### config.mk
export PLATFORM = asap7
export DESIGN_NAME = pool_layer2
export DESIGN_NICKNAME = d
export VERILOG_FILES = /design/src/rtl/pool_layer2_pkg.sv /design/src/rtl/pool_layer2_pe2.sv /design/src/rtl/pool_layer2.sv
export SDC_FILE = /design/constraint.sdc
export NUM_CORES = 1
export LEC_CHECK = 0
export ABC_AREA = 1
export BUFFER_PORTS_ARGS = -buffer_cell BUFx2_ASAP7_75t_R
export CORE_ASPECT_RATIO = 1.75
export CORE_MARGIN = 1.2
export CORE_UTILIZATION = 45
export CORNER = BC
export DETAILED_ROUTE_END_ITERATION = 7
export GPL_ROUTABILITY_DRIVEN = 0
export PLACE_DENSITY_LB_ADDON = 0.3
export SYNTH_ARGS = -nofsm -noshare
export SYNTH_HDL_FRONTEND = slang
export SYNTH_HIERARCHICAL = 1
export SYNTH_MINIMUM_KEEP_SIZE = 0
export SYNTH_SLANG_ARGS = --single-unit
### constraint.sdc
# times in ps, capacitances in fF
create_clock -name clk -period 660 [get_ports clk]
set_clock_uncertainty 15 [all_clocks]
set_input_delay 33 -clock clk [delete_from_list [all_inputs] [get_ports clk]]
set_output_delay 33 -clock clk [all_outputs]
set_load 0.5 [all_outputs]
### src/rtl/pool_layer2_pkg.sv
// pool_layer2_pkg: shared feature type, channel count, FSM states and max helper.
package pool_layer2_pkg;
    typedef logic signed [15:0] feature_t;
    localparam int NCH = 3;
    typedef enum logic [1:0] {S_IDLE, S_RUN, S_DRAIN} state_t;
    function automatic feature_t fmax(input feature_t a, input feature_t b);
        return (a > b) ? a : b;
    endfunction
endpackage

### src/rtl/pool_layer2_pe2.sv
// pool_pe2: one channel of 2x2/stride-2 max pooling (hreg, line buffer, max, ReLU).
module pool_pe2 import pool_layer2_pkg::*; #(
    parameter int DEPTH = 4,
    parameter int IW    = 2,
    parameter int RELU  = 1
) (
    input  logic          clk,
    input  logic          n_reset,
    input  logic          i_accept,
    input  logic          i_col_odd,
    input  logic          i_row_odd,
    input  logic [IW-1:0] i_idx,
    input  logic [15:0]   i_pix,
    output logic [15:0]   o_result
);
    feature_t r_hreg, r_out, w_pix, w_hmax, w_max;
    feature_t r_line [DEPTH];
    assign w_pix    = $signed(i_pix);
    assign w_hmax   = fmax(r_hreg, w_pix);
    assign w_max    = fmax(r_line[i_idx], w_hmax);
    assign o_result = r_out;
    // Line buffer needs no reset: each entry is rewritten on an even row before use.
    always_ff @(posedge clk)
        if (i_accept && i_col_odd && !i_row_odd) r_line[i_idx] <= w_hmax;
    always_ff @(posedge clk or negedge n_reset)
        if (!n_reset) begin
            r_hreg <= '0;
            r_out  <= '0;
        end else if (i_accept) begin
            if (!i_col_odd) r_hreg <= w_pix;
            else if (i_row_odd) r_out <= (RELU != 0 && w_max < 0) ? '0 : w_max;
        end
endmodule

### src/rtl/pool_layer2.sv
// pool_layer2: 3-channel 2x2 max-pool layer; shared raster counters and FSM, one pool_pe2 per channel.
module pool_layer2 import pool_layer2_pkg::*; #(
    parameter int IN_W = 8,
    parameter int IN_H = 8,
    parameter int RELU = 1
) (
    input  logic               clk,
    input  logic               n_reset,
    input  logic               start,
    input  logic [NCH:1][15:0] in_feature,
    input  logic               in_valid,
    output logic               ready_pool,
    output logic [NCH:1][15:0] out_feature,
    output logic               out_valid,
    input  logic               out_ready,
    output logic               done
);
    localparam int CW = $clog2(IN_W);
    localparam int RW = $clog2(IN_H);
    localparam int IW = (IN_W > 2) ? $clog2(IN_W / 2) : 1;
    state_t r_state, w_next;
    logic [CW-1:0] r_col;
    logic [RW-1:0] r_row;
    logic r_out_valid, r_done, w_done;
    logic w_accept, w_last_col, w_last_row, w_load, w_out_fire;
    logic [IW-1:0] w_idx;
    assign ready_pool = (r_state == S_RUN) && (!r_out_valid || out_ready);
    assign w_accept   = in_valid && ready_pool;
    assign w_last_col = r_col == CW'(IN_W - 1);
    assign w_last_row = r_row == RW'(IN_H - 1);
    assign w_load     = w_accept && r_col[0] && r_row[0];
    assign w_out_fire = r_out_valid && out_ready;
    assign w_idx      = IW'(r_col >> 1);
    assign out_valid  = r_out_valid;
    assign done       = r_done;
    always_comb begin
        w_next = r_state;
        w_done = 1'b0;
        case (r_state)
            S_IDLE:  if (start) w_next = S_RUN;
            S_RUN:   if (w_accept && w_last_col && w_last_row) w_next = S_DRAIN;
            S_DRAIN: if (w_out_fire) begin
                w_next = S_IDLE;
                w_done = 1'b1;
            end
            default: w_next = S_IDLE;
        endcase
    end
    always_ff @(posedge clk or negedge n_reset)
        if (!n_reset) begin
            r_state     <= S_IDLE;
            r_col       <= '0;
            r_row       <= '0;
            r_out_valid <= 1'b0;
            r_done      <= 1'b0;
        end else begin
            r_state     <= w_next;
            r_done      <= w_done;
            r_out_valid <= w_load || (r_out_valid && !out_ready);
            if (r_state == S_IDLE && start) begin
                r_col <= '0;
                r_row <= '0;
            end else if (w_accept) begin
                r_col <= w_last_col ? '0 : r_col + CW'(1);
                if (w_last_col) r_row <= w_last_row ? '0 : r_row + RW'(1);
            end
        end
    for (genvar c = 1; c <= NCH; c++) begin : g_pe
        pool_pe2 #(.DEPTH(IN_W / 2), .IW(IW), .RELU(RELU)) u_pe (
            .clk       (clk),
            .n_reset   (n_reset),
            .i_accept  (w_accept),
            .i_col_odd (r_col[0]),
            .i_row_odd (r_row[0]),
            .i_idx     (w_idx),
            .i_pix     (in_feature[c]),
            .o_result  (out_feature[c])
        );
    end
endmodule
* Yosys cells after proc, flatten, opt, wreduce, memory -nomap -nowiden *
Memory sizes are Yosys's and may differ from the RTL's.
Cells that the tools add are included.

cells by class
  add/sub/neg operators = 2
  $lt $le $gt $ge = 9
  eq/ne operators = 7
  muxes and demuxes = 24
  bitwise logic cells = 1
  reductions and logical operators = 22

operators by type and width
  kind                   count
  $mux W16               9
  $gt A16 B16 Y1         6
  $lt A16 B1 Y1 const B  3
  $mux W3                7
  $logic_and A1 B1 Y1    10
  $add A3 B1 Y3 const B  2
  $eq A3 B3 Y1 const B   2
  $mux W2                3
  $pmux W2 S3            1
  $reduce_and A3 Y1      2
  $mux W1                4
  $ne A2 B2 Y1 const B   2
  $reduce_and A2 Y1      2
  $reduce_bool A2 Y1     2
  $logic_not A1 Y1       3
  $eq A2 B1 Y1 const B   1
  $eq A2 B2 Y1 const B   1
  $logic_not A2 Y1       1
  $logic_or A1 B1 Y1     2
  $ne A2 B1 Y1 const B   1
  $not A1 Y1             1

word-level totals
  register bits after elaboration = 106
  bits in writable memories = 192
  output and inout bits = 51
  word-level logic and storage cells = 79
  memories = 3

memories
  name                 depth  bits a word  rd ports  clocked after memory_dff  write ports  line                   RTL
  g_pe[1].u_pe.r_line  4      16           1         0                         1            pool_layer2_pe2.sv:17  feature_t r_line [DEPTH];
  g_pe[2].u_pe.r_line  4      16           1         0                         1            pool_layer2_pe2.sv:17
  g_pe[3].u_pe.r_line  4      16           1         0                         1            pool_layer2_pe2.sv:17

* Longest topological paths before layout *
Gate-level depths: netlist of the first run.

  word-level depth = 8
  depth in mapped cells = 21
  mapped depth without buffers = 19

* Cells and area by module *
Netlist of the first run, hierarchy kept.

by module, submodules not included
  module       times used  cells each  area each (µm²)  sequential area each (µm²)
  pool_pe2     3           786         95.455           30.414
  pool_layer2  1           67          9.798            3.791

* Worst setup path before layout of the first run *
No wires, ideal clock.

  kind = reg2reg
  start point = register r_col[2]
  end point = register g_pe[1].u_pe.r_out[8]
  arrival = 381.0 ps
  slack = 257.8 ps
  stages on the path, launching flop included = 21
  path buffers = 2
  cells stage by stage = DFFASRHQNx1 -> INVx1 -> INVx1 -> AND2x2 -> INVx1 -> BUFx2 -> OAI22x1 -> INVx1 -> AND2x2 -> INVx1 -> AOI21x1 -> NOR2x1 -> NAND2x1 -> INVx1 -> NAND2x1 -> NOR2x1 -> AOI21x1 -> OAI21x1 -> BUFx4f -> OAI21x1 -> OAI21x1

between the ends
  longest elaborated chain between the ends = 5

ends and longest elaborated chain
  what                      line                   RTL
  start: declaration        pool_layer2.sv:22      logic [CW-1:0] r_col;
  start signal: assignment  pool_layer2.sv:64      r_col <= w_last_col ? '0 : r_col + CW'(1);
  $mem_v2 Z4 W16 (*)        -
  $gt A16 B16 Y1            pool_layer2_pkg.sv:7   return (a > b) ? a : b;
  $mux W16 (*)              pool_layer2_pkg.sv:7
  $lt A16 B1 Y1             pool_layer2_pe2.sv:31  else if (i_row_odd) r_out <= (RELU != 0 && w_max < 0) ? '0 : w_max;
  $mux W16 (*)              pool_layer2_pe2.sv:31
  end signal: assignment    pool_layer2_pe2.sv:31
  end: declaration          pool_layer2_pe2.sv:16  feature_t r_hreg, r_out, w_pix, w_hmax, w_max;

Mark *: on every way between the ends. The rest lies on a longest branch, timed or not.
A chain may end at the register's enable or synchronous reset.

* Worst setup path after layout of the first run *
  start point = register g_pe[2].u_pe.r_hreg[6]
  end point = register g_pe[2].u_pe.r_out[9]

between the ends
  longest elaborated chain between the ends = 6

ends and longest elaborated chain
  what                      line                   RTL
  start: declaration        pool_layer2_pe2.sv:16
  start signal: assignment  pool_layer2_pe2.sv:30  if (!i_col_odd) r_hreg <= w_pix;
  $gt A16 B16 Y1            pool_layer2_pkg.sv:7
  $mux W16 (*)              pool_layer2_pkg.sv:7
  $gt A16 B16 Y1            pool_layer2_pkg.sv:7
  $mux W16 (*)              pool_layer2_pkg.sv:7
  $lt A16 B1 Y1             pool_layer2_pe2.sv:31
  $mux W16 (*)              pool_layer2_pe2.sv:31
  end signal: assignment    pool_layer2_pe2.sv:31
  end: declaration          pool_layer2_pe2.sv:16

Marks and branches as above.

==> results of run 1 <==
## area by class of cell
| class | instances | share of cell area (%) |
|---|---|---|
| clock buffers | 19 | 1.74 |
| clock inverters | 9 | 0.505 |
| inverters | 306 | 4.16 |
| multi-input cells | 1712 | 55.2 |
| flip-flops and latches | 295 | 29.4 |
| well taps | 250 | 2.25 |
| tie cells | 106 | 1.43 |
| repair buffers | 225 | 5.31 |
## state kept, by name, summed over array words and instances (netlist names)
name and count:
g_pe.u_pe/r_hreg 48, g_pe.u_pe/r_line 192, r_col 3, g_pe.u_pe/o_result 45, r_state 2, done 1, out_valid 1, r_row 3
## worst min-delay path: cells and delay by family
family / cells / cell delay [ps]
buf+inv: 4 / 65
## metal layers
layer / GRT usage [%] / vias to the layer above
M2: 18.5 / 11200
M7: 0 / -
M5: 1.51 / 2
M6: 0 / 2
M4: 1.03 / 108
M3: 23.3 / 795
M1: - / 8054
## cells in the mapped netlist (3+ instances only)
cell	count	area, sq um
OAI21x1	146	17.0
BUFx3	9	0.787
NOR2x1	421	36.8
OA22x2	6	0.875
XNOR2x2	39	6.25
NOR3x1	7	1.12
NAND3x1	72	11.5
OR2x2	45	3.94
AND2x2	76	6.65
NAND2x2	14	2.04
MAJx2	15	1.97
TIELOx1	3	0.131
DFFASRHQNx1	103	39.0
NOR2x2	16	2.33
TIEHIx1	4	0.175
BUFx2	81	5.90
NAND2x1	269	23.5
XOR2x2	62	9.94
OA21x2	60	6.12
OAI22x1	45	6.56
AO21x1	235	20.6
BUFx6f	9	1.31
INVx1	303	13.3
BUFx4f	6	0.700
AOI21x1	172	20.1
AND3x1	9	0.787
DFFHQNx1	192	56.0
## kinds of logic (layout without fill, tap and decap cells)
kind of cell | Yosys count | count (layout) | synth area share, %
buffers and inverters | 411 | 559 | 7.49
adder cells (fa/ha/maj) | 15 | 15 | 0.665
other | 7 | 106 | 0.103
AO/OA/AOI/OAI | 665 | 665 | 24.1
XOR/XNOR | 101 | 101 | 5.47
AND/OR/NAND/NOR | 931 | 931 | 30.1
flip-flops | 295 | 295 | 32.1
## final timing paths
path / startpoint / to / depth (start not counted)
setup / recovery: g_pe[2].u_pe/r_hreg[6]$_DFFE_PN0P_ / g_pe[2].u_pe/o_result[9]$_DFFE_PN0P_ / 18
hold / removal: n_reset / g_pe[2].u_pe/r_hreg[10]$_DFFE_PN0P_ / 4
setup reg to reg: g_pe[2].u_pe/r_hreg[6]$_DFFE_PN0P_ / g_pe[2].u_pe/o_result[9]$_DFFE_PN0P_ / 18
hold reg to reg: r_row[2]$_DFFE_PN0P_ / r_row[2]$_DFFE_PN0P_ / 1
max in group asynchronous: n_reset / g_pe[3].u_pe/r_hreg[9]$_DFFE_PN0P_ / 5
min in group clk: in_feature[39] / g_pe[3].u_pe/r_hreg[7]$_DFFE_PN0P_ / 5
## metrics by stage
stage | cell area, sq um | setup slack [ps] | hold WS [ps] | utilization [%]
floorplan | 300 | 258 | 1.10 | -
global placement | 307 | 123 | 22.8 | 47.1
detailed placement | 308 | 117 | 23.9 | 47.2
CTS | 323 | 110 | 0.302 | 49.5
global route | 324 | 130 | 0.973 | 49.6
finish | 324 | 144 | -0.0351 | 49.6
==> impl_metrics.py, run 1 <==
metrics = {
    "outcome": {
        "status": "complete, but fails checks",
        "violations": "negative hold slack",
    },
    "final_layout": {
        "final_common_cell": "NOR2x1",
        "layout_common_cells": "421 x NOR2x1, 303 x INVx1, 269 x NAND2x1",
        "fin_cells": 2922,
        "antenna_cells": 0,
        "area_growth_pct": 9.24,
        "multiInputGateArea_sq_um": 179,
        "layout-drive-gt1-share_pct": 22.1,
        "fillerInstances": 3340,
        "regArea_sq_um": 95.0,
        "nNetsFinal": 2715,
    },
    "place": {
        "io_buffers": 100,
        "place_hpwl_um": 4720,
        "dp.cells": 2781,
    },
    "clocking": {
        "clockBufferDepth": 3,
        "cts_setup_buffers": 0,
        "cts_buffers": 16,
        "cts_root_buf": "BUFx8",
        "clk_pin_slew_ps": 18,
        "cts_resized": 0,
        "cts_hold_buf": 111,
        "cts_sinks": 295,
        "cts_tree": "done",
        "htree_levels": 1,
        "clock_latency_ps": 67,
    },
    "setup_path": {
        "path_max_fanout": 16,
        "critical_path_class": "flip-flop to flip-flop",
        "cpPeakStageDelay_ps": 63,
        "end_kind": "flip-flop",
        "critPathBufInv": 2,
        "cp_data_required_time_ps": 704,
        "slowest_stage": "OAI21x1",
        "start_kind": "flip-flop",
        "cp.arrival_ps": 560,
        "crit_chain": "XOR2x2 > NAND2x1 > NOR2x1 > NAND2x1 > AOI21x1 > OAI21x1 > BUFx3 > NAND2x1 > NAND2x1 > XOR2x2 > NOR2x1 > NAND2x1 > NOR2x1 > AOI21x1 > BUFx3 > OAI21x1 > OAI21x1 > OAI21x1",
        "crit_path_frequent_cell": "NAND2x1",
        "path_delay_family": "compound AO/OA/AOI/OAI gates",
        "r2r_slack_ps": 144,
    },
    "global_route": {
        "grt_use_total_pct": 9.35,
        "grt_overflow_total": 0,
        "grt_first_pass_wirelength_um": 9770,
        "grt_start_max_net_pins": 61,
        "grt_pass1_vias": 19300,
    },
    "die": {
        "rows": 125,
        "die_w_um": 21.8,
        "die_h_um": 36.3,
        "die_area_sq_um": 792,
        "io_pins": 104,
        "coreArea_sq_um": 652,
        "start_util_pct": 45.4,
    },
    "route": {
        "via_count": 20200,
        "drc": 0,
        "m2_length_um": 2130,
        "vias_per_cell": 6.90,
        "wl_m3_um": 3600,
        "wl_per_cell_um": 2.12,
        "wl_um": 6200,
        "top_layer": "M7",
        "detail-route-antenna-nets": 0,
        "drtIter0Drc": 266,
        "m4_length_um": 333,
        "drtPass1Iterations": 4,
    },
    "sta": {
        "finalCritPeriodShare_pct": 78.2,
        "slew_headroom_pct": 29.9,
        "finalSetupViolations": 0,
        "holdWs_ps": -0.0351,
        "rsz0062_at_grt": "false",
        "fin_crit_ps": 516,
        "tns_ps": 0,
        "finalMaxSlewViolations": 0,
        "worstMarginPinSlew_ps": 224,
        "hold_viol_final": 1,
        "fmax_ghz": 1.94,
    },
    "yosys": {
        "synth_cell_type_count": 33,
        "ys.warnings.count": 35,
        "synth_flop_cell": "DFFHQNx1",
        "ys_seq_elements": 295,
        "ys_seq_area_share_pct": 32.1,
        "synth_cells": 2425,
        "async_flop_share_pct": 34.9,
        "syn_area_per_cell_sq_um": 0.122,
        "syn_area_sq_um": 296,
    },
    "worst_hold_path": {
        "hold_class": "input pin to asynchronous set/reset pin",
    },
    "flow_run": {
        "max-cap-violations": 0,
    },
}
Power of run 1 is left out: the tool's default activity adds up to more than one toggle a clock period on the data nets, which glitch-free logic cannot reach.
==> inputs of run 2 (changes only) <==
Clock period 660 ps to 540 ps, I/O delays scaled along.
==> run 2 against run 1 <==
The run now ends clean. Utilization increased by 0.22 points. Sequential cell count unchanged. Hold slack improved by 4.3 ps. Routed wire length down 0.66%. Die area stayed put. Global-route usage barely moved. Clock-buffer cell count up 3. Register-to-register slack got worse by 66 ps. Via count is 0.53% lower. Sequential share of layout area shrank 0.13 points.
==> impl_metrics.py, run 2 (synthesized netlist as in run 1, its figures left out) <==
metrics = {
    "clocking": {
        "clk_pin_slew_ps": 17,
        "cts_setup_buffers": 0,
        "clockBufferDepth": 3,
        "clock_latency_ps": 68,
        "htree_levels": 1,
        "cts_root_buf": "BUFx8",
        "cts_tree": "done",
        "cts_buffers": 16,
        "cts_sinks": 295,
    },
    "global_route": {
        "m3_usage_pct": 23.3,
        "grt_util_m4_pct": 0.985,
        "grt_first_pass_wirelength_um": 9810,
        "grt_overflow_total": 0,
        "grt_most_used_layer": "M3",
        "grt_start_max_net_pins": 48,
        "grt_use_total_pct": 9.35,
        "grt_pass1_vias": 19400,
        "grt_use_m2_pct": 18.5,
    },
    "sta": {
        "finalSetupViolations": 0,
        "finalCritPeriodShare_pct": 85.5,
        "slew_headroom_pct": 31.3,
        "worst_slack_ps": 78.2,
        "tns_ps": 0,
        "finalMaxSlewViolations": 0,
        "hold_viol_final": 0,
        "fmax_ghz": 2.17,
        "worstMarginPinSlew_ps": 220,
        "fin_crit_ps": 462,
        "rsz0062_at_grt": "false",
    },
    "route": {
        "drtIter0Drc": 190,
        "drtPass1Iterations": 4,
        "m4_length_um": 320,
        "m2_length_um": 2120,
        "vias_per_cell": 6.78,
        "wl_um": 6150,
        "drc": 0,
        "wl_per_cell_um": 2.08,
        "via_count": 20100,
        "detail-route-antenna-nets": 0,
        "wl_m3_um": 3570,
    },
    "setup_path": {
        "cp.arrival_ps": 496,
        "cpPeakStageDelay_ps": 60,
        "start_kind": "flip-flop",
        "crit_chain": "INVx1 > INVx1 > AND2x2 > INVx1 > OAI22x1 > INVx1 > OA21x2 > AND2x2 > INVx1 > AOI21x1 > NOR2x1 > NAND2x1 > NOR2x1 > NAND2x1 > AOI21x1 > OAI21x1 > OAI21x1 > OAI21x1",
        "slowest_stage": "INVx1",
        "end_kind": "flip-flop",
        "crit_path_frequent_cell": "INVx1",
        "path_max_fanout": 16,
        "cp_data_required_time_ps": 574,
        "critical_path_class": "flip-flop to flip-flop",
    },
    "worst_hold_path": {
        "hold_class": "input pin to flip-flop",
    },
    "die": {
        "die_w_um": 21.8,
        "start_util_pct": 45.4,
        "rows": 125,
        "die_h_um": 36.3,
        "io_pins": 104,
        "coreArea_sq_um": 652,
        "die_area_sq_um": 792,
    },
    "final_layout": {
        "nNetsFinal": 2754,
        "layout_common_cells": "421 x NOR2x1, 303 x INVx1, 269 x NAND2x1",
        "top_register": "g_pe.u_pe/r_line",
        "largest_register_ffs": 192,
        "stdcell_area_sq_um": 325,
        "final_common_cell": "NOR2x1",
        "antenna_cells": 0,
        "fin_cells": 2961,
        "layout-drive-gt1-share_pct": 23.2,
        "area_growth_pct": 9.71,
    },
    "flow_run": {
        "max-cap-violations": 0,
    },
    "place": {
        "dp.cells": 2791,
        "place_hpwl_um": 4790,
        "place_ws_ps": 85.4,
        "place_area_sq_um": 308,
        "io_buffers": 100,
    },
    "outcome": {
        "status": "completed",
    },
}
==> run 2: cell count changes in the layout (fill, tap and decap cells not counted), moves of 2 or more <==
cell / previous run / this run
BUFx2: 212 / 245
BUFx6f: 2 / 0
INVx3: 2 / 4
BUFx3: 8 / 21
INVx5: 3 / 1
CKINVDCx5p33: 2 / 0
==> run 2: final cells by class <==
cell class / instances / area [sq um]
clock buffers: 22 / 5.58
clock inverters: 6 / 0.525
fillers: 3370 / 328
inverters: 306 / 13.5
multi-input cells: 1712 / 179
flip-flops and latches: 295 / 95.0
well taps: 250 / 7.29
tie cells: 106 / 4.64
repair buffers: 264 / 19.7
==> run 2: path summary, 6_finish.rpt <==
path	start	to	slack (ps)	cells past startpoint
hold reg to reg	r_row[2]$_DFFE_PN0P_	r_row[2]$_DFFE_PN0P_	23	1
max in group asynchronous	n_reset	g_pe[3].u_pe/r_hreg[9]$_DFFE_PN0P_	447	5
min in group asynchronous	n_reset	g_pe[1].u_pe/r_hreg[12]$_DFFE_PN0P_	11	5
hold / removal	start	r_col[0]$_DFFE_PN0P_	4	6
setup / recovery	r_col[2]$_DFFE_PN0P_	g_pe[3].u_pe/o_result[0]$_DFFE_PN0P_	78	18
setup reg to reg	r_col[2]$_DFFE_PN0P_	g_pe[3].u_pe/o_result[0]$_DFFE_PN0P_	78	18
==> run 2: worst max-delay path: cells and delay by family, from the launching register on <==
kind	cells	cell delay [ps]
simple gates	6	86
flops	1	46
compound gates	7	148
buf+inv	5	135
==> run 2: what timing repair did <==
action | CTS | global route
gates resized for setup | 0 | 0
hold buffers | 142 | 0
hold endpoints to repair | 255 | 0
==> run 2: per-stage QoR <==
stage | util [%] | hold slack, ps
3_5_place_dp | 47.3 | 17.8
3_3_place_gp | 47.2 | 17.8
5_1_grt | 49.8 | 1.53
4_1_cts | 49.8 | 0.352
6_report | 49.8 | 4.31
2_1_floorplan | - | -4.90
==> run 2: routing by layer <==
layer,vias to the layer above,share of wire [%]
M1,8132,-
M2,11100,34
M3,690,58
M4,94,5.2
M5,0,2.2
M6,0,0
M7,-,0
Power of run 2 is left out for the same reason.
==> inputs of run 3 (changes only) <==
Settings changed: ABC_AREA 1 to unset.
==> run 3 against run 2 <==
The flow now finishes with violations (negative hold slack). Sequential share of layout area up 2.6 points. First-iteration DRC count is 100% higher. Via count grew 0.81%. Synthesized cell count decreased by 12%. Cell count shrank 9.8%. Critical path type unchanged. Clock-buffer cell count did not move. Routed wire length grew 1.3%. Non-clock buffer count up 57. Die area shrank 8.6%. Critical path depth is 7 lower.
==> impl_metrics.py, run 3 <==
metrics = {
    "clocking": {
        "htree_levels": 1,
        "cts_buffers": 16,
        "cts_root_buf": "BUFx8",
        "clockBufferDepth": 3,
        "cts_sinks": 295,
        "clk_pin_slew_ps": 15,
        "cts_resized": 0,
        "clock_latency_ps": 68,
        "cts_tree": "done",
    },
    "power_and_ir_drop": {
        "peakVddDrop_uv": 5100,
        "p_int_mw": 3.75,
        "clkPwrFrac_pct": 9.4,
        "p_per_area_nw_per_um2": 21600,
        "p_leak_nw": 171,
        "p_comb_share_pct": 61.7,
        "power_frac_seq_pct": 28.9,
        "switchingPower_mw": 2.68,
        "fin_total_pwr_mw": 6.44,
        "switching_share_pct": 41.7,
    },
    "die": {
        "die_area_sq_um": 724,
        "rows": 119,
        "die_w_um": 20.9,
        "die_h_um": 34.7,
        "coreArea_sq_um": 592,
        "start_util_pct": 45.4,
        "io_pins": 104,
    },
    "yosys": {
        "syn_area_sq_um": 268,
        "synthXorXnorAreaFrac_pct": 2.96,
        "synth_comb_area_leader": "simple AND/OR/NAND/NOR gates",
        "synthSimpleGateAreaFrac_pct": 26.9,
        "synth_compound_area_share_pct": 26.2,
        "synth.most_common_cell": "NAND2x1",
        "syn_area_per_cell_sq_um": 0.126,
        "async_flop_share_pct": 34.9,
        "synth_cells": 2124,
        "synth_cell_type_count": 46,
        "synth_commonest_cells": "304 x NAND2x1, 207 x OA21x2, 194 x INVx1",
        "synth_top_area_share_pct": 20.9,
        "synth_flop_cell": "DFFHQNx1",
        "ys_seq_area_share_pct": 35.4,
        "synth_top_cell_by_area": "DFFHQNx1",
        "synthAdderAreaFrac_pct": 0.782,
        "ys.warnings.count": 35,
        "ys_seq_elements": 295,
        "ys_top_cells_by_area": "DFFHQNx1 21%, DFFASRHQNx1 15%, NAND2x1 9.9%",
    },
    "sta": {
        "rsz0062_at_grt": "false",
        "tns_ps": 0,
        "finalCritPeriodShare_pct": 96.2,
        "fin_crit_ps": 519,
        "hold_viol_final": 1,
        "finalSetupViolations": 0,
        "fmax_ghz": 1.93,
        "holdWs_ps": -0.397,
        "worstMarginPinSlew_ps": 231,
        "slew_headroom_pct": 27.8,
        "finalMaxSlewViolations": 0,
    },
    "global_route": {
        "grt_overflow_total": 0,
        "grt_pass1_vias": 18800,
        "grt_first_pass_wirelength_um": 9750,
        "grt_start_max_net_pins": 46,
        "grt_use_total_pct": 10.2,
    },
    "route": {
        "vias_per_cell": 7.58,
        "wl_um": 6230,
        "drc": 0,
        "drtIter0Drc": 388,
        "drtPass1Iterations": 4,
        "wl_per_cell_um": 2.33,
        "via_count": 20200,
        "detail-route-antenna-nets": 0,
    },
    "final_layout": {
        "antenna_cells": 0,
        "final_common_cell": "NAND2x1",
        "fillerInstances": 3010,
        "stdcell_area_sq_um": 298,
        "area_growth_pct": 11.1,
        "nNetsFinal": 2475,
        "largest_register_ffs": 192,
        "top_register": "g_pe.u_pe/r_line",
        "layout_common_cells": "304 x NAND2x1, 299 x BUFx2, 207 x OA21x2",
        "layout-drive-gt1-share_pct": 36.6,
        "fin_cells": 2670,
        "final_core_util_pct": 50.4,
    },
    "setup_path": {
        "cp_data_required_time_ps": 576,
        "rr_startpoint": "g_pe[3].u_pe/r_hreg[13]$_DFFE_PN0P_",
        "r2r_slack_ps": 21,
        "start_kind": "flip-flop",
        "critical_path_class": "flip-flop to flip-flop",
        "r2r_end": "g_pe[3].u_pe/o_result[8]$_DFFE_PN0P_",
        "cp.arrival_ps": 555,
        "r2r_cells": 11,
        "startpoint": "g_pe[3].u_pe/r_hreg[13]$_DFFE_PN0P_",
        "end_kind": "flip-flop",
        "crit_end": "g_pe[3].u_pe/o_result[8]$_DFFE_PN0P_",
        "path_max_fanout": 29,
    },
    "place": {
        "place_hpwl_um": 4470,
        "io_buffers": 100,
        "dp.cells": 2443,
        "place_area_sq_um": 277,
    },
    "outcome": {
        "status": "complete, but fails checks",
        "violations": "negative hold slack",
    },
    "flow_run": {
        "max-cap-violations": 0,
    },
    "worst_hold_path": {
        "hold_class": "input pin to asynchronous set/reset pin",
    },
}
## run 3: final cells by class
cell class | instances | area, sq um | area share [%]
Sequential cell | 295 | 95.0 | 31.9
Multi-Input combinational cell | 1488 | 153 | 51.2
Tie cell | 106 | 4.64 | 1.55
Tap cell | 238 | 6.94 | 2.33
Clock buffer | 22 | 5.76 | 1.93
Inverter | 194 | 8.51 | 2.86
Timing Repair Buffer | 321 | 24.0 | 8.03
Clock inverter | 6 | 0.816 | 0.274
## run 3: through the flow
step | worst slack, ps | hold slack [ps]
global route | 4.89 | 1.63
finish | 20.6 | -0.397
floorplan | 112 | -4.90
CTS | 30.9 | 0.0827
global placement | 41.3 | 19.7
detailed placement | 34.3 | 19.9
## run 3: cells by family after synthesis
family | after synthesis
AOI/OAI and AO/OA | 650
xor gates and xnor gates | 49
adders and majority gates | 16
buffers and inverters | 334
DFF | 295
other | 7
and+or+nand+nor | 773
## run 3: worst min-delay path by stage
stage / from / endpoint / slack [ps] / cells after the start
2_1_floorplan: n_reset / done$_DFF_PN0_ / -5 / 0
3_3_place_gp: n_reset / g_pe[2].u_pe/r_hreg[7]$_DFFE_PN0P_ / 20 / 1
3_5_place_dp: n_reset / g_pe[2].u_pe/r_hreg[7]$_DFFE_PN0P_ / 20 / 1
4_1_cts: in_feature[28] / g_pe[2].u_pe/r_hreg[12]$_DFFE_PN0P_ / 0.08 / 5
5_1_grt: start / r_state[0]$_DFFE_PN0P_ / 2 / 5
6_report: n_reset / g_pe[2].u_pe/o_result[2]$_DFFE_PN0P_ / -0.4 / 5
## run 3: metal layers
layer	wire length (um)	part of all wire, %	track usage (%)	vias up
M6	0	0	0	0
M3	3550	57	24.9	997
M1	-	-	-	7822
M5	159	2.6	1.97	0
M7	0	0	0	-
M4	374	6.0	1.18	102
M2	2150	34	20.6	11300
## run 3: repair_timing
action | in CTS | in global routing
hold buffers | 199 | 0
setup buffers | 0 | 0
hold endpoints to repair | 272 | 0
## run 3: critical path, cell delays in order (launching register included)
cell,delay [ps]
DFFASRHQNx1,54
XNOR2x2,31
OR5x1,35
OR5x1,41
OA22x2,49
NAND2x1,55
AO21x1,35
XNOR2x2,30
AND4x1,15
AO221x1,57
NAND2x2,42
AO221x2,31
## run 3: power by group through the flow
stage	combinational, mW	sequential (mW)	clock, mW
final	3.97	1.86	0.606
after global placement	3.82	1.88	0
after detailed placement	3.85	1.88	0
after global routing	4.14	1.88	0.632
after CTS	3.96	1.86	0.612
after floorplan	3.54	1.83	0
Power figures use the tool's default switching activity.
